[src/rtl/hc_io_pkg.sv]
// rtl/hc_io_pkg.sv - shared types and constants for the 74HC165/74HC595 board I/O blocks
//
// Holds the scan FSM state enum, the four-phase serial clock phase
// constants and the default chain width / scan period shared by the
// 165 reader and the 595 driver. No ports.
package hc_io_pkg;

  typedef enum logic [2:0] {
    IDLE,
    LOAD,
    SETTLE,
    SHIFT,
    DONE
  } hc_state_e;

  // Four-phase bit period: data sampled in phase 1, cp rises leaving
  // phase 2, the bit period closes in phase 3.
  localparam logic [1:0] SAMPLE_PH  = 2'd1;
  localparam logic [1:0] CP_RISE_PH = 2'd2;
  localparam logic [1:0] BIT_END_PH = 2'd3;

  localparam int DEF_WIDTH       = 16;
  localparam int DEF_SCAN_PERIOD = 50000;

endpackage

[src/rtl/hc165_ctrl_if.sv]
// rtl/hc165_ctrl_if.sv - pin and parallel-word bundle of the 74HC165 chain reader
//
// Signals:
//   q7         serial data from the last device of the chain
//   pl_n       parallel load, active low
//   cp         shift clock
//   ce_n       clock enable, active low
//   data_out   last accepted word, MSB is the first bit shifted in
//   data_valid one-cycle strobe when data_out is updated
// Modports: master = reader (hc165_ctrl), slave = board pins / consumer side.
interface hc165_ctrl_if
  import hc_io_pkg::*;
#(
  parameter int WIDTH = DEF_WIDTH
);

  logic             q7;
  logic             pl_n;
  logic             cp;
  logic             ce_n;
  logic [WIDTH-1:0] data_out;
  logic             data_valid;

  modport master (
    input  q7,
    output pl_n,
    output cp,
    output ce_n,
    output data_out,
    output data_valid
  );

  modport slave (
    output q7,
    input  pl_n,
    input  cp,
    input  ce_n,
    input  data_out,
    input  data_valid
  );

endinterface

[src/rtl/hc165_debounce.sv]
// rtl/hc165_debounce.sv - scan-to-scan debounce stage for the 74HC165 reader
//
// Ports:
//   clk, rst_n  clock and asynchronous active-low reset
//   cap_valid   one-cycle strobe, a complete scan word is on cap_data
//   cap_data    captured word of the finished scan
//   data_out    accepted word (registered)
//   data_valid  one-cycle strobe when data_out changes (registered)
// A word is accepted once DEB_SCANS consecutive scans captured it and it
// differs from the word currently presented.
module hc165_debounce
  import hc_io_pkg::*;
#(
  parameter int WIDTH     = DEF_WIDTH,
  parameter int DEB_SCANS = 3
) (
  input  logic             clk,
  input  logic             rst_n,
  input  logic             cap_valid,
  input  logic [WIDTH-1:0] cap_data,
  output logic [WIDTH-1:0] data_out,
  output logic             data_valid
);

  localparam int CW = $clog2(DEB_SCANS + 1);
  localparam logic [CW-1:0] CNT_MAX = CW'(DEB_SCANS);

  logic [WIDTH-1:0] prev_q, prev_d;
  logic [WIDTH-1:0] data_out_q, data_out_d;
  logic [CW-1:0]    cnt_q, cnt_d;
  logic             data_valid_q, data_valid_d;

  always_comb begin
    prev_d       = prev_q;
    cnt_d        = cnt_q;
    data_out_d   = data_out_q;
    data_valid_d = 1'b0;
    if (cap_valid) begin
      prev_d = cap_data;
      // The count saturates so a long-stable input never wraps back below
      // the threshold.
      if (cap_data != prev_q) begin
        cnt_d = CW'(1);
      end else if (cnt_q != CNT_MAX) begin
        cnt_d = cnt_q + 1'b1;
      end
      if ((cnt_d == CNT_MAX) && (cap_data != data_out_q)) begin
        data_out_d   = cap_data;
        data_valid_d = 1'b1;
      end
    end
  end

  always_ff @(posedge clk or negedge rst_n) begin
    if (!rst_n) begin
      prev_q       <= '0;
      cnt_q        <= '0;
      data_out_q   <= '0;
      data_valid_q <= 1'b0;
    end else begin
      prev_q       <= prev_d;
      cnt_q        <= cnt_d;
      data_out_q   <= data_out_d;
      data_valid_q <= data_valid_d;
    end
  end

  assign data_out   = data_out_q;
  assign data_valid = data_valid_q;

endmodule

[src/rtl/hc165_ctrl.sv]
// rtl/hc165_ctrl.sv - periodic 74HC165 chain reader with registered parallel output
//
// Ports:
//   sys_clk    system clock (50 MHz)
//   sys_rst_n  asynchronous active-low reset
//   bus        hc165_ctrl_if.master: q7 in; pl_n, cp, ce_n, data_out,
//              data_valid out (all outputs registered)
// Build option: define HC165_DEBOUNCE_EN to route captures through
// hc165_debounce; otherwise every scan updates data_out and pulses
// data_valid.
module hc165_ctrl
  import hc_io_pkg::*;
#(
  parameter int WIDTH       = DEF_WIDTH,
  parameter int SCAN_PERIOD = DEF_SCAN_PERIOD,
  parameter int DEB_SCANS   = 3
) (
  input  logic         sys_clk,
  input  logic         sys_rst_n,
  hc165_ctrl_if.master bus
);

  localparam int TW  = $clog2(SCAN_PERIOD);
  localparam int BCW = $clog2(WIDTH);
  localparam logic [TW-1:0]  TMR_LAST = TW'(SCAN_PERIOD - 1);
  localparam logic [BCW-1:0] BC_LAST  = BCW'(WIDTH - 1);

  if (!((WIDTH == 8) || (WIDTH == 16)) || (SCAN_PERIOD <= 4 * WIDTH + 9) || (DEB_SCANS < 1))
  begin : g_param_check
    $error("hc165_ctrl: unsupported WIDTH / SCAN_PERIOD / DEB_SCANS");
  end

  hc_state_e        state_q, state_d;
  logic [TW-1:0]    tmr_q, tmr_d;
  logic [1:0]       ph_q, ph_d;
  logic [BCW-1:0]   bc_q, bc_d;
  logic [WIDTH-1:0] shreg_q, shreg_d;
  logic             sync1_q, sync1_d;
  logic             sync2_q, sync2_d;
  logic             pl_n_q, pl_n_d;
  logic             cp_q, cp_d;
  logic             ce_n_q, ce_n_d;
  logic             scan_req;

  always_comb begin
    tmr_d    = (tmr_q == TMR_LAST) ? '0 : tmr_q + 1'b1;
    scan_req = (tmr_q == TMR_LAST);
    sync1_d  = bus.q7;
    sync2_d  = sync1_q;

    state_d  = state_q;
    ph_d     = ph_q + 2'd1;
    bc_d     = bc_q;
    shreg_d  = shreg_q;
    pl_n_d   = pl_n_q;
    cp_d     = cp_q;
    ce_n_d   = ce_n_q;

    case (state_q)
      IDLE: begin
        ph_d = '0;
        // A request arriving during a scan is simply not seen here.
        if (scan_req) begin
          state_d = LOAD;
          pl_n_d  = 1'b0;
          cp_d    = 1'b0;
          ce_n_d  = 1'b1;
        end
      end
      LOAD: begin
        if (ph_q == BIT_END_PH) begin
          state_d = SETTLE;
          pl_n_d  = 1'b1;
        end
      end
      SETTLE: begin
        // Gives the loaded MSB time to cross the q7 synchronizer.
        if (ph_q == BIT_END_PH) begin
          state_d = SHIFT;
          ce_n_d  = 1'b0;
          bc_d    = '0;
        end
      end
      SHIFT: begin
        // cp high in phases 3 and 0: rises leaving phase 2, so the next
        // bit is through both sync flops by phase 1 of the next period.
        cp_d = (ph_q == CP_RISE_PH) || (ph_q == BIT_END_PH);
        if (ph_q == SAMPLE_PH) begin
          shreg_d = {shreg_q[WIDTH-2:0], sync2_q};
        end
        if (ph_q == BIT_END_PH) begin
          bc_d = bc_q + 1'b1;
          if (bc_q == BC_LAST) begin
            state_d = DONE;
            cp_d    = 1'b0;
            ce_n_d  = 1'b1;
          end
        end
      end
      DONE: begin
        state_d = IDLE;
        ph_d    = '0;
        cp_d    = 1'b0;
      end
      default: begin
        state_d = IDLE;
        ph_d    = '0;
        pl_n_d  = 1'b1;
        cp_d    = 1'b0;
        ce_n_d  = 1'b1;
      end
    endcase
  end

  always_ff @(posedge sys_clk or negedge sys_rst_n) begin
    if (!sys_rst_n) begin
      state_q <= IDLE;
      tmr_q   <= '0;
      ph_q    <= '0;
      bc_q    <= '0;
      shreg_q <= '0;
      sync1_q <= 1'b0;
      sync2_q <= 1'b0;
      pl_n_q  <= 1'b1;
      cp_q    <= 1'b0;
      ce_n_q  <= 1'b1;
    end else begin
      state_q <= state_d;
      tmr_q   <= tmr_d;
      ph_q    <= ph_d;
      bc_q    <= bc_d;
      shreg_q <= shreg_d;
      sync1_q <= sync1_d;
      sync2_q <= sync2_d;
      pl_n_q  <= pl_n_d;
      cp_q    <= cp_d;
      ce_n_q  <= ce_n_d;
    end
  end

  assign bus.pl_n = pl_n_q;
  assign bus.cp   = cp_q;
  assign bus.ce_n = ce_n_q;

`ifdef HC165_DEBOUNCE_EN
  logic [WIDTH-1:0] deb_data;
  logic             deb_valid;

  hc165_debounce #(
    .WIDTH    (WIDTH),
    .DEB_SCANS(DEB_SCANS)
  ) u_debounce (
    .clk       (sys_clk),
    .rst_n     (sys_rst_n),
    .cap_valid (state_q == DONE),
    .cap_data  (shreg_q),
    .data_out  (deb_data),
    .data_valid(deb_valid)
  );

  assign bus.data_out   = deb_data;
  assign bus.data_valid = deb_valid;
`else
  logic [WIDTH-1:0] data_out_q, data_out_d;
  logic             data_valid_q, data_valid_d;

  always_comb begin
    data_out_d   = (state_q == DONE) ? shreg_q : data_out_q;
    data_valid_d = (state_q == DONE);
  end

  always_ff @(posedge sys_clk or negedge sys_rst_n) begin
    if (!sys_rst_n) begin
      data_out_q   <= '0;
      data_valid_q <= 1'b0;
    end else begin
      data_out_q   <= data_out_d;
      data_valid_q <= data_valid_d;
    end
  end

  assign bus.data_out   = data_out_q;
  assign bus.data_valid = data_valid_q;
`endif

endmodule

[src/flat_wrapper.sv]
// flat-port wrapper written by rule: the top's interface ports become plain ports
module hc165_ctrl_flat import hc_io_pkg::*;
#(
  parameter int WIDTH       = DEF_WIDTH,
  parameter int SCAN_PERIOD = DEF_SCAN_PERIOD,
  parameter int DEB_SCANS   = 3
)
  (sys_clk, sys_rst_n, bus_q7, bus_pl_n, bus_cp, bus_ce_n, bus_data_out, bus_data_valid);
  hc165_ctrl_if #(.WIDTH(WIDTH)) bus_i ();
  input  logic sys_clk;
  input  logic sys_rst_n;
  input wire logic [$bits(bus_i.q7)-1:0] bus_q7;
  output wire logic [$bits(bus_i.pl_n)-1:0] bus_pl_n;
  output wire logic [$bits(bus_i.cp)-1:0] bus_cp;
  output wire logic [$bits(bus_i.ce_n)-1:0] bus_ce_n;
  output wire logic [$bits(bus_i.data_out)-1:0] bus_data_out;
  output wire logic [$bits(bus_i.data_valid)-1:0] bus_data_valid;
  assign bus_i.q7 = bus_q7;
  assign bus_pl_n = bus_i.pl_n;
  assign bus_cp = bus_i.cp;
  assign bus_ce_n = bus_i.ce_n;
  assign bus_data_out = bus_i.data_out;
  assign bus_data_valid = bus_i.data_valid;
  hc165_ctrl #(.WIDTH(WIDTH), .SCAN_PERIOD(SCAN_PERIOD), .DEB_SCANS(DEB_SCANS)) u_core (.sys_clk(sys_clk), .sys_rst_n(sys_rst_n), .bus(bus_i));
endmodule
[config.mk]
export PLATFORM = asap7
export DESIGN_NAME = hc165_ctrl_flat
export DESIGN_NICKNAME = d
export VERILOG_FILES = /design/src/rtl/hc_io_pkg.sv /design/src/rtl/hc165_ctrl_if.sv /design/src/rtl/hc165_debounce.sv /design/src/rtl/hc165_ctrl.sv /design/src/flat_wrapper.sv
export SDC_FILE = /design/constraint.sdc
export NUM_CORES = 1
export LEC_CHECK = 0
export ABC_AREA = 1
export BUFFER_PORTS_ARGS = -buffer_cell BUFx2_ASAP7_75t_R
export CELL_PAD_IN_SITES_DETAIL_PLACEMENT = 0
export CELL_PAD_IN_SITES_GLOBAL_PLACEMENT = 1
export CORE_MARGIN = 1.5
export CORE_UTILIZATION = 46
export CORNER = WC
export CTS_BUF_LIST = BUFx8_ASAP7_75t_R
export CTS_CLUSTER_DIAMETER = 15
export CTS_CLUSTER_SIZE = 40
export DETAILED_ROUTE_END_ITERATION = 6
export PLACE_DENSITY_LB_ADDON = 0.1
export RECOVER_POWER = 100
export SYNTH_ARGS = -nofsm -noshare
export SYNTH_HDL_FRONTEND = slang
export SYNTH_HIERARCHICAL = 1
export SYNTH_MINIMUM_KEEP_SIZE = 0
export SYNTH_SLANG_ARGS = --single-unit
[constraint.sdc]
# times in ps, capacitances in fF
create_clock -name sys_clk -period 380 [get_ports sys_clk]
set_input_delay 76 -clock sys_clk [delete_from_list [all_inputs] [get_ports sys_clk]]
set_output_delay 76 -clock sys_clk [all_outputs]
set_load 1 [all_outputs]
[asap7_excerpts/config.mk]
# From asap7/config.mk (excerpt)
# A value set with ?= is a default, which the design's own settings replace.
export DONT_USE_CELLS          = *x1p*_ASAP7* *xp*_ASAP7*
export DONT_USE_CELLS          += SDF* ICG*
export PLACE_DENSITY ?= 0.60
export MIN_ROUTING_LAYER       ?= M2
export MIN_CLK_ROUTING_LAYER   ?= M4
export MAX_ROUTING_LAYER       ?= M7
[asap7_excerpts/tech.lef]
# From asap7/lef/asap7_tech_1x_201209.lef (excerpt)
LAYER M2
  TYPE ROUTING ;
  DIRECTION HORIZONTAL ;
  WIDTH 0.018 ;
  PITCH 0.045 0.036 ;
END M2
LAYER M3
  TYPE ROUTING ;
  DIRECTION VERTICAL ;
  PITCH 0.036 ;
  WIDTH 0.018 ;
END M3
LAYER M4
  TYPE ROUTING ;
  DIRECTION HORIZONTAL ;
  PITCH 0.048 ;
  WIDTH 0.024 ;
END M4
LAYER M5
  TYPE ROUTING ;
  DIRECTION VERTICAL ;
  PITCH 0.048 ;
  WIDTH 0.024 ;
END M5
LAYER M6
  TYPE ROUTING ;
  DIRECTION HORIZONTAL ;
  PITCH 0.064 ;
  WIDTH 0.032 ;
END M6
LAYER M7
  TYPE ROUTING ;
  DIRECTION VERTICAL ;
  PITCH 0.064 ;
  WIDTH 0.032 ;
  TYPE ROUTING ;
  DIRECTION VERTICAL ;
END M7
# From asap7/lef/asap7sc7p5t_28_R_1x_220121a.lef (excerpt)
SITE asap7sc7p5t
  CLASS CORE ;
  SIZE 0.054 BY 0.270 ;
END asap7sc7p5t
[asap7_excerpts/setRC.tcl]
# From asap7/setRC.tcl (excerpt)
# kohm/um and fF/um, for estimates until the routed wires are extracted.
set_layer_rc -layer M2 -resistance 4.62311E-02 -capacitance 1.84542E-01
set_layer_rc -layer M3 -resistance 3.63251E-02 -capacitance 1.53955E-01
set_layer_rc -layer M4 -resistance 2.03083E-02 -capacitance 1.89434E-01
set_layer_rc -layer M5 -resistance 1.93005E-02 -capacitance 1.71593E-01
set_layer_rc -layer M6 -resistance 1.18619E-02 -capacitance 1.76146E-01
set_layer_rc -layer M7 -resistance 1.25311E-02 -capacitance 1.47030E-01
set_wire_rc -signal -resistance 3.23151E-02 -capacitance 1.73323E-01
set_wire_rc -clock -resistance 5.13971E-02 -capacitance 1.44549E-01
[asap7_excerpts/cells.lib]
/* An excerpt, not the whole library; the values are those that the flow read. Cells: for some kinds
   of gate, the type with the most total area after synthesis (run 1). Some cells of the worst setup
   path after layout (run 1) are included. Delay tables are given for some arcs of that path.
   Further tables are examples, with their first few index points only. All files have the units and
   conditions of the first. Everything else is left out. */
/* asap7/lib/NLDM/asap7sc7p5t_AO_RVT_SS_nldm_211120.lib.gz */
library (asap7sc7p5t_AO_RVT_SS_nldm_211120) {
  delay_model : table_lookup;
  capacitive_load_unit (1,ff);
  leakage_power_unit : "1pW";
  time_unit : "1ps";
  voltage_unit : "1V";
  nom_temperature : 100;
  nom_voltage : 0.63;
  operating_conditions (PVT_0P63V_100C) {
    process : 1;
    temperature : 100;
    voltage : 0.63;
  }
  lu_table_template (delay_template_7x7_x1) {
    variable_1 : input_net_transition;
    variable_2 : total_output_net_capacitance;
  }
  cell (AO21x2_ASAP7_75t_R) {
    area : 0.10206;
    pin (Y) {
      direction : output;
      function : "(A1 * A2) + (B)";
      timing () {
        related_pin : "A2";
        timing_sense : positive_unate;
        timing_type : combinational;
        cell_rise (delay_template_7x7_x1) {
          index_1 ("5, 10, 20, 40, 80, 160, 320");
          index_2 ("1.44, 2.88, 5.76, 11.52, 23.04, 46.08, 92.16");
          values ( \
            "29.2561, 35.0156, 45.091, 63.985, 101.076, 174.937, 322.461", \
            "30.8623, 36.6639, 46.7387, 65.6354, 102.738, 176.552, 324.034", \
            "34.1196, 39.844, 49.9204, 68.8349, 105.937, 179.806, 327.33", \
            "40.4318, 46.1308, 56.1774, 75.0412, 112.165, 186.048, 333.577", \
            "50.1129, 56.0026, 66.2054, 85.094, 122.195, 196.065, 343.613", \
            "63.6053, 69.4848, 80.0407, 98.9546, 136.114, 209.82, 357.257", \
            "81.7048, 88.4968, 99.2418, 118.255, 155.463, 229.616, 377.345" \
          );
        }
      }
    }
    pin (A1) {
      direction : input;
      capacitance : 0.514953;
    }
    pin (A2) {
      direction : input;
      capacitance : 0.529686;
    }
    pin (B) {
      direction : input;
      capacitance : 0.530288;
    }
  }
}
/* asap7/lib/NLDM/asap7sc7p5t_INVBUF_RVT_SS_nldm_220122.lib.gz */
library (asap7sc7p5t_INVBUF_RVT_SS_nldm_211120) {
  cell (INVx1_ASAP7_75t_R) {
    area : 0.04374;
    leakage_power () {
      value : 707.158;
    }
    pin (Y) {
      direction : output;
      function : "!A";
    }
    pin (A) {
      direction : input;
      capacitance : 0.578766;
    }
  }
}
/* asap7/lib/NLDM/asap7sc7p5t_SEQ_RVT_SS_nldm_220123.lib */
library (asap7sc7p5t_SEQ_RVT_SS_nldm_220123) {
  power_lut_template (passive_power_template_7x1) {
    variable_1 : input_transition_time;
  }
  cell (DFFASRHQNx1_ASAP7_75t_R) {
    area : 0.37908;
    leakage_power () {
      value : 4004.39;
    }
    pin (QN) {
      direction : output;
      function : "IQN";
    }
    pin (CLK) {
      direction : input;
      capacitance : 0.433982;
      internal_power () {
        when : "(!D * !RESETN * !SETN * !QN)";
        rise_power (passive_power_template_7x1) {
          index_1 ("5, 10");
          values ( \
            "0.212268, 0.210696" \
          );
        }
      }
    }
    pin (D) {
      direction : input;
      capacitance : 0.527811;
    }
    pin (RESETN) {
      direction : input;
      capacitance : 0.704025;
    }
    pin (SETN) {
      direction : input;
      capacitance : 1.02641;
    }
    ff (IQN,IQNN) {
      clear : "!SETN";
      clocked_on : "CLK";
      next_state : "!D";
      preset : "!RESETN";
    }
  }
}
/* asap7/lib/NLDM/asap7sc7p5t_SIMPLE_RVT_SS_nldm_211120.lib.gz */
library (asap7sc7p5t_SIMPLE_RVT_SS_nldm_211120) {
  lu_table_template (delay_template_7x7_x1) {
    variable_1 : input_net_transition;
    variable_2 : total_output_net_capacitance;
  }
  cell (AND3x4_ASAP7_75t_R) {
    area : 0.20412;
    pin (Y) {
      direction : output;
      function : "(A * B * C)";
      timing () {
        related_pin : "A";
        timing_sense : positive_unate;
        timing_type : combinational;
        cell_rise (delay_template_7x7_x1) {
          index_1 ("5, 10, 20, 40, 80, 160, 320");
          index_2 ("2.88, 5.76, 11.52, 23.04, 46.08, 92.16, 184.32");
          values ( \
            "36.4995, 43.0577, 54.061, 73.6889, 111.198, 185.436, 333.536", \
            "37.8212, 44.3988, 55.4637, 75.0164, 112.531, 186.768, 335.036", \
            "40.7052, 47.2718, 58.257, 77.8982, 115.414, 189.665, 337.769", \
            "46.9814, 53.5796, 64.6785, 84.1528, 121.75, 195.992, 344.094", \
            "57.0267, 63.645, 74.8186, 94.5297, 132.172, 206.408, 354.513", \
            "70.5323, 77.2831, 88.5076, 108.373, 146.299, 220.608, 368.691", \
            "88.0624, 95.445, 106.935, 126.903, 164.638, 239.331, 387.71" \
          );
        }
      }
    }
    pin (A) {
      direction : input;
      capacitance : 0.929651;
    }
    pin (B) {
      direction : input;
      capacitance : 0.88764;
    }
    pin (C) {
      direction : input;
      capacitance : 0.919501;
    }
  }
  cell (NAND2x2_ASAP7_75t_R) {
    area : 0.1458;
    pin (Y) {
      direction : output;
      function : "(!A) + (!B)";
      timing () {
        related_pin : "B";
        timing_sense : negative_unate;
        timing_type : combinational;
        cell_fall (delay_template_7x7_x1) {
          index_1 ("5, 10, 20, 40, 80, 160, 320");
          index_2 ("1.44, 2.88, 5.76, 11.52, 23.04, 46.08, 92.16");
          values ( \
            "9.21725, 12.5291, 18.8597, 31.5327, 56.8302, 107.383, 208.435", \
            "10.9259, 14.2181, 20.6181, 33.2933, 58.5774, 109.14, 210.276", \
            "13.8464, 17.4987, 23.9014, 36.5206, 61.8647, 112.314, 213.24", \
            "17.7914, 22.8616, 30.7435, 43.6297, 68.6859, 118.899, 220.046", \
            "22.7876, 29.7979, 40.5806, 56.8389, 82.6323, 133.082, 233.875", \
            "28.6457, 38.2814, 53.3869, 76.0284, 109.18, 160.204, 261.808", \
            "35.0724, 48.1338, 69.0959, 100.11, 145.149, 214.26, 319.426" \
          );
        }
      }
    }
    pin (A) {
      direction : input;
      capacitance : 1.79122;
    }
    pin (B) {
      direction : input;
      capacitance : 1.91095;
    }
  }
  cell (NOR2x1_ASAP7_75t_R) {
    area : 0.08748;
    leakage_power () {
      value : 1352.53;
    }
    pin (Y) {
      direction : output;
      function : "(!A * !B)";
    }
    pin (A) {
      direction : input;
      capacitance : 0.940205;
    }
    pin (B) {
      direction : input;
      capacitance : 0.955654;
    }
  }
}
======== Word-level counts from Yosys, hierarchy flattened ========
Index checks and enable logic that the tools add are counted.
operators by class
  add/subtract/negate cells ............... 3
  equal/unequal tests ..................... 14
  muxes and demuxes ....................... 22
  bitwise gates (word level) .............. 3
  reductions and logical operators ........ 13
operator list
  kind                     count
  $add A16 B1 Y16 const B  1
  $eq A16 B16 Y1 const B   1
  $mux W16                 1
  $mux W3                  5
  $pmux W3 S4              1
  $ne A2 B1 Y1 const B     5
  $reduce_and A5 Y1        2
  $mux W1                  8
  $mux W4                  2
  $pmux W4 S2              1
  $eq A3 B2 Y1 const B     2
  $pmux W1 S3              2
  $reduce_and A3 Y1        2
  $reduce_or A3 Y1         2
  $add A4 B1 Y4 const B    1
  $eq A2 B2 Y1 const B     2
  $eq A4 B4 Y1 const B     1
  $pmux W1 S4              1
  $reduce_and A2 Y1        2
  $reduce_or A2 Y1         2
  $eq A3 B1 Y1 const B     1
  $eq A3 B3 Y1 const B     1
  $logic_not A3 Y1         1
  $not A1 Y1               3
  5 further kinds          5
word-level totals
  flip-flop bits (word level) ............. 63
  input port bits ......................... 3
  output and inout bits ................... 20

======== Logic depth before layout (Yosys ltp) ========
Gate-level depths: netlist (run 1).
  depth after elaboration ................. 5
  depth in mapped cells ................... 9
  gate-level depth less buffers ........... 8

======== Worst setup path before layout (run 1) ========
OpenSTA, ideal clock, no wires.
  kind .................................... register to register
  start ................................... register u_core.ph_q[1]
  end ..................................... register u_core.bc_q[2]
  library setup time ...................... 34.7 ps
  arrival ................................. 335.4 ps
  path slack .............................. 9.9 ps
  stages on the path, launching flop included .. 9
  period minus slack after synthesis ...... 370.1 ps
  path through ............................ DFFASRHQNx1 -> NOR2x1 -> INVx1 -> NOR2x1 -> INVx1 -> NOR2x1 -> INVx1 -> OA21x2 -> NOR2x2
between the ends
  word-level cells in the longest chain between the ends .. 3
  elaborated cells between the ends (all ways) .. 4
  those cells by class .................... eq/ne (3); reduce/logical (1)
RTL lines
  item                           RTL line                            source
  start: declaration             hc165_ctrl.sv:35                    logic [1:0] ph_q, ph_d;
  start signal: assignment       hc165_ctrl.sv:130                   ph_q <= ph_d;
  $eq A2 B2 Y1 *                 hc165_ctrl.sv:78, hc165_ctrl.sv:91
  $ne A2 B1 Y1 (no line)         n/a
  $reduce_and A3 Y1 (no line) *  n/a
  end signal: assignment         hc165_ctrl.sv:120                   bc_q <= '0;
  end signal: assignment         hc165_ctrl.sv:131                   bc_q <= bc_d;
  end: declaration               hc165_ctrl.sv:36                    logic [BCW-1:0] bc_q, bc_d;
Every way passes the cells marked *; elsewhere a longest branch is shown, timed or not.
A chain may end at the register's enable or synchronous reset.

======== Worst setup path in the final report (run 1) ========
  start ................................... register u_core.state_q[1]
  end ..................................... register u_core.shreg_q[10]
between the ends
  word-level cells in the longest chain between the ends .. 2
RTL lines
  item                         RTL line           source
  start: declaration           hc165_ctrl.sv:33   hc_state_e state_q, state_d;
  start signal: assignment     hc165_ctrl.sv:128  state_q <= state_d;
  $eq A3 B2 Y1                 hc165_ctrl.sv:59   case (state_q)
  $reduce_and A2 Y1 (no line)  n/a
  end signal: assignment       hc165_ctrl.sv:132  shreg_q <= shreg_d;
  end: declaration             hc165_ctrl.sv:37   logic [WIDTH-1:0] shreg_q, shreg_d;
Every way passes these cells.

======== Use of the excerpt's cells after synthesis (run 1) ========
instances and area
  library cell      count  total area (sq um)
  DFFASRHQNx1       63     23.882
  NOR2x1            60     5.249
  INVx1             62     2.712
  AO21x2            13     1.327
  NAND2x2           6      0.875
  AND3x4            1      0.204
  other types (21)  122    12.787
  total             327    47.035

======== Slew, load and delay along the final worst setup path (run 1) ========
Extracted parasitics: loads include the wires, and delays are computed at the effective capacitance, not at the whole load.
launch
  kind .................................... register to register
  clock arrival at the launching flip-flop .. 72.9 ps
arc by arc
  library cell  timing arc  transitions  wire delay to the input (ps)  slew at the input (ps)  fanout  output load (fF)  arc delay (ps)  output arrival (ps)
  DFFASRHQNx1   CLK->QN     rise->fall   0.0                           20.3                    3       3.82              116.1           189.0
  INVx5         A->Y        fall->rise   0.3                           70.7                    3       4.81              26.9            216.2
  NAND2x2       B->Y        rise->fall   0.4                           34.0                    2       3.04              21.6            238.2
  NOR2x2        B->Y        fall->rise   0.2                           29.0                    2       2.30              21.8            260.1
  AND3x4        A->Y        rise->rise   0.1                           36.8                    32      26.93             85.3            345.5
  AO21x2        A2->Y       rise->rise   11.4                          118.6                   1       0.84              54.2            411.1
at the end point
  arrival ................................. 411.2 ps
  data required time ...................... 424.5 ps
  path slack .............................. 13.3 ps

==> metrics.cfg, run 1 <==
[status]
outcome=finished, final reports clean

[clock_network]
cts-root-buf=BUFx8
cts_tree=built
ctsHtreeMaxLevel=3
cts.clk_slew.worst_paths_ps=20
cts_buffers=9
cts_buffer_depth=2
clkLatencyLatePin_ps=74
clock_sinks=63

[floorplanning]
die_height_um=13.1
start_util_pct=46.6
ios=23
die_width_um=13.1
coreArea_um2=101
core.rowCount=37
die-area_um2=172

[yosys]
syn_area_um2=47.0
ys_ff_latch=63
synth_cell_types=27
syn-instance-count=327
synth_ff_type=DFFASRHQNx1
ys.warnings.count=33
async_reset_ff_share_pct=100
ys_seq_area_share_pct=50.8
avgSynthCellArea_um2=0.144

[worst_setup_path]
worstPathMaxFanout=32
cp-endpoint=u_core/shreg_q[10]
crit_path_end_kind=register
cp-start-kind=register
required_ps=425
r2r_setup_slack_ps=13
worstPathArrival_ps=411
timing.rr.end=u_core/shreg_q[10]
r2r_cells=5
setup.worst_path.start=u_core/state_q[1]
r2r-start=u_core/state_q[1]
path_class=reg -> reg

[timing]
worstMarginPinSlew_ps=209
setup-tns-final_ps=0
layout_setup_ws_ps=13.3
fmax_mhz=2730
setup_viol=0
post-route-period-util_pct=96.5
hold_viol=0
relSlewSlack_pct=34.6
finClkSkew_ps=3.70
period_needed_ps=367
slew_viol_final=0
rsz0062_at_grt=no

[routing]
drt_wl_total_um=699
drt-pass1-iter-count=3
wire_per_inst_um=1.38
drt_iter0_markers=39
drc=0
vias=2765
antenna_left=0
avgViaCountPerCell=5.44

[global_route]
grt_start_max_net_pins=33
grt.total_usage_pct=5.31
grt_pass1_vias=2608
grt_overflow=0
grt_pass1_wl_um=1200

[place]
gp_congestion=0.493
dp_hpwl_um=525
io_buffers=22
post-place-ws_ps=9.14

[min_path]
min_path_type=in -> reg
min-delay-start=bus_q7

[power]
power_leakage_uw=0.631
cellPowerDensity_mw_per_mm2=4010
ir_worst_vdd_mv=1.72
power_uw=223

[final_layout]
fin_util_pct=55.1
area_growth_pct=18.1
n_antenna_cell=0
finalNetCount=433
drive_gt1_share_pct=23.3

[flow_run]
drv_cap=0

[cells in the final DEF, fill, tap and decap left out, types with 5 or more instances in the layout]
master and n:
NOR2x1 60, AO21x1 22, BUFx8 10, DFFASRHQNx1 63
XOR2x2 8, AOI21x1 6, INVx2 5, BUFx2 37
AND3x1 14, INVx1 63, NAND2x1 24, NAND2x2 6
OAI21x1 13, AO21x2 13, TIEHIx1 63, AND2x2 9
[per-stage QoR]
step,cell area (um^2),cells,hold slack (ps)
after floorplan,49.7,389,33.2
after global routing,55.5,508,24.9
final,55.5,508,29.4
after global placement,53.4,490,68.3
after detailed placement,53.4,490,68.1
after CTS,55.4,505,0.930
[registers in the layout, summed over array words and instances (netlist names), 2 cells and up]
register / flops
u_core/ph_q: 2
u_core/bus.data_out: 16
u_core/tmr_q: 16
u_core/shreg_q: 16
u_core/state_q: 3
u_core/bc_q: 4
[worst min-delay path by stage]
stage | to | cells past startpoint
finish | u_core/sync1_q | 2
global route | u_core/sync1_q | 2
CTS | u_core/sync1_q | 1
detailed placement | u_core/sync2_q | 1
global placement | u_core/sync2_q | 1
floorplan | u_core/bus.ce_n | 0
[routing by layer]
metal	share of wire (%)	vias to the layer above	GRT usage (%)	routed length (um)
M7	0	-	0	0
M3	50	72	10.4	349
M5	2.7	0	2.15	19
M4	5.3	27	1.89	37
M1	-	1132	-	-
M6	0	0	0	0
M2	42	1534	11.7	293
[Yosys cell counts (3+ instances only)]
library cell   n  area [um^2]
AND3x1        14         1.22
AND2x2         9        0.787
NAND2x1       24         2.10
AO21x2        13         1.33
AO21x1        22         1.92
INVx2          3        0.175
OA21x2         4        0.408
BUFx12f        3        0.787
AOI21x1        6        0.700
OAI21x1       13         1.52
INVx1         62         2.71
NOR2x1        60         5.25
XOR2x2         8         1.28
DFFASRHQNx1   63         23.9
NAND2x2        6        0.875
NOR2x2         3        0.437
[power by group]
group / internal (uW) / switching, uW
registers: 86.8 / 0.0823
logic: 0.555 / 6.59
clock network: 72.6 / 55.5
total: 160 / 62.2
[logic make-up (layout without fill, tap and decap cells)]
family | count (synthesis) | count (layout) | synth area share, %
simple gates | 121 | 121 | 24.2
xor+xnor | 9 | 9 | 3.07
flops | 63 | 63 | 50.8
buf+inv | 74 | 119 | 9.02
other cells | 1 | 63 | 0.0930
compound gates | 59 | 59 | 12.8
[critical path: stages (launching register included)]
cell and delay, ps:
DFFASRHQNx1 116, INVx5 27, NAND2x2 22, NOR2x2 22, AND3x4 85, AO21x2 54
[cell type report]
type,instances,area [um^2]
tie cells,63,2.76
multi-input cells,189,18.9
clock inverters,5,0.306
inverters,66,2.99
flip-flops and latches,63,23.9
well taps,74,2.16
repair buffers,38,2.84
clock buffers,10,1.75
fillers,570,45.3
[timing repair]
action / CTS / global route
hold buffers: 0 / 1
hold endpoints to repair: 0 / 1
endpoints found under the setup margin: 0 / 1
resized for setup: 0 / 0
setup buffers: 0 / 2
No activity file was read; power rests on OpenSTA's default activity.
==> run 2: changes to the inputs <==
CORE_UTILIZATION = 55   (was 46)
clock period = 435 ps   (was 380 ps; I/O delays follow)
==> metrics.cfg, run 2 (same netlist as run 1, synthesis figures left out) <==
[timing]
finClkSkew_ps=4.27
setup_viol=0
relSlewSlack_pct=28.4
rsz0062_at_grt=no
post-route-period-util_pct=91.6
hold_viol=0
worstMarginPinSlew_ps=229
fmax_mhz=2510
period_needed_ps=398
setup-tns-final_ps=0
slew_viol_final=0

[clock_network]
cts.clk_slew.worst_paths_ps=23
holdBufCountCts=0
clkLatencyLatePin_ps=74
cts_buffers=9
ctsHtreeMaxLevel=3
cts_buffer_depth=2
cts_setup_buffers=0
cts-root-buf=BUFx8
clock_sinks=63
cts_tree=built
cts-resized-gates=0

[place]
dp_hpwl_um=505
gp_congestion=0.531
dp.cells=474
io_buffers=22
placed_area_um2=52.5

[routing]
m2_length_um=259
drt_wl_total_um=664
avgViaCountPerCell=5.72
drt_iter0_markers=45
drt-pass1-iter-count=2
drc=0
wl_m4_um=36
wire_per_inst_um=1.36
wl_m3_um=350
vias=2803
antenna_left=0

[status]
outcome=finished, final reports clean

[final_layout]
area_growth_pct=15.8
n_antenna_cell=0
layout_common_cells=INVx1, DFFASRHQNx1, TIEHIx1, NOR2x1, NAND2x1
drive_gt1_share_pct=20.0
fin_area_um2=54.5
finalNetCount=422
final_common_cell=INVx1
fin_cells=490

[global_route]
grt.total_usage_pct=5.89
grt_start_max_net_pins=36
grt_overflow=0
grt_pass1_wl_um=1170
grt_pass1_vias=2694

[worst_setup_path]
crit_top_cell=NAND2x1
setup.worst_path.start=u_core/state_q[2]
worstPathMaxFanout=32
worstPathArrival_ps=442
path_class=reg -> reg
crit_path_end_kind=register
required_ps=479
critPathMaxStageDelay_ps=129
r2r-start=u_core/state_q[2]
cp-start-kind=register
critical-path-slowest-cell=DFFASRHQNx1
path_cells=NAND2x1, NOR2x2, AND3x4, NAND2x1, OA21x2

[power]
power_uw=204
cellPowerDensity_mw_per_mm2=3740
ir_worst_vdd_mv=1.88
power_leakage_uw=0.611

[min_path]
min-delay-start=bus_q7
min_path_type=in -> reg

[floorplanning]
core.rowCount=33
coreArea_um2=82.3
die_width_um=12.2
die-area_um2=150
start_util_pct=57.2
ios=23
die_height_um=12.2

[flow_run]
drv_cap=0

-- run 2: cell count changes in the layout (fill, tap and decap cells not counted), sizes merged --
cell and delta:
INV +1, BUF -11
-- run 2: layer usage --
metal / up-vias / GRT usage (%) / share of wire [%]
M6: 0 / 0 / 0
M3: 103 / 12.3 / 53
M2: 1568 / 12.6 / 39
M5: 0 / 1.92 / 2.7
M7: - / 0 / 0
M1: 1111 / - / -
M4: 21 / 1.86 / 5.4
-- run 2: cell type report --
cell class,count,area [um^2]
Fill cell,437,27.8
Sequential cell,63,23.9
Multi-Input combinational cell,189,18.6
Inverter,66,2.95
Tie cell,63,2.76
Timing Repair Buffer,27,2.04
Tap cell,66,1.92
Clock buffer,10,1.75
Clock inverter,6,0.539
-- run 2: path summary, 6_finish.rpt --
kind                                     end  slack, ps  depth (start not counted)
max reg2reg                u_core/shreg_q[0]         37                          5
max in group asynchronous  u_core/shreg_q[0]        189                          2
max                        u_core/shreg_q[0]         37                          5
min reg2reg                   u_core/sync2_q         65                          1
min                           u_core/sync1_q         13                          1
min in group asynchronous    u_core/tmr_q[7]         47                          1
-- run 2: where the power goes --
group / switching, uW / internal (uW)
sequential: 0.0720 / 75.8
combinational: 5.66 / 0.303
clock: 54.7 / 66.6
total: 60.4 / 143
-- run 2: worst max-delay path: cells and delay by family, from the launching register on --
kind	cells	cell delay, ps
AND/OR/NAND/NOR	4	198
flip-flops	1	129
AO/OA/AOI/OAI	1	35
-- run 2: through the flow --
| stage | hold slack [ps] | setup WS [ps] | util (%) |
|---|---|---|---|
| after floorplan | 44.2 | 64.9 | - |
| after global routing | 10.8 | 21.1 | 66.2 |
| final | 12.7 | 36.6 | 66.2 |
| after detailed placement | 68.9 | 43.8 | 63.9 |
| after CTS | 12.5 | 41.3 | 66.6 |
| after global placement | 67.5 | 49.8 | 63.9 |
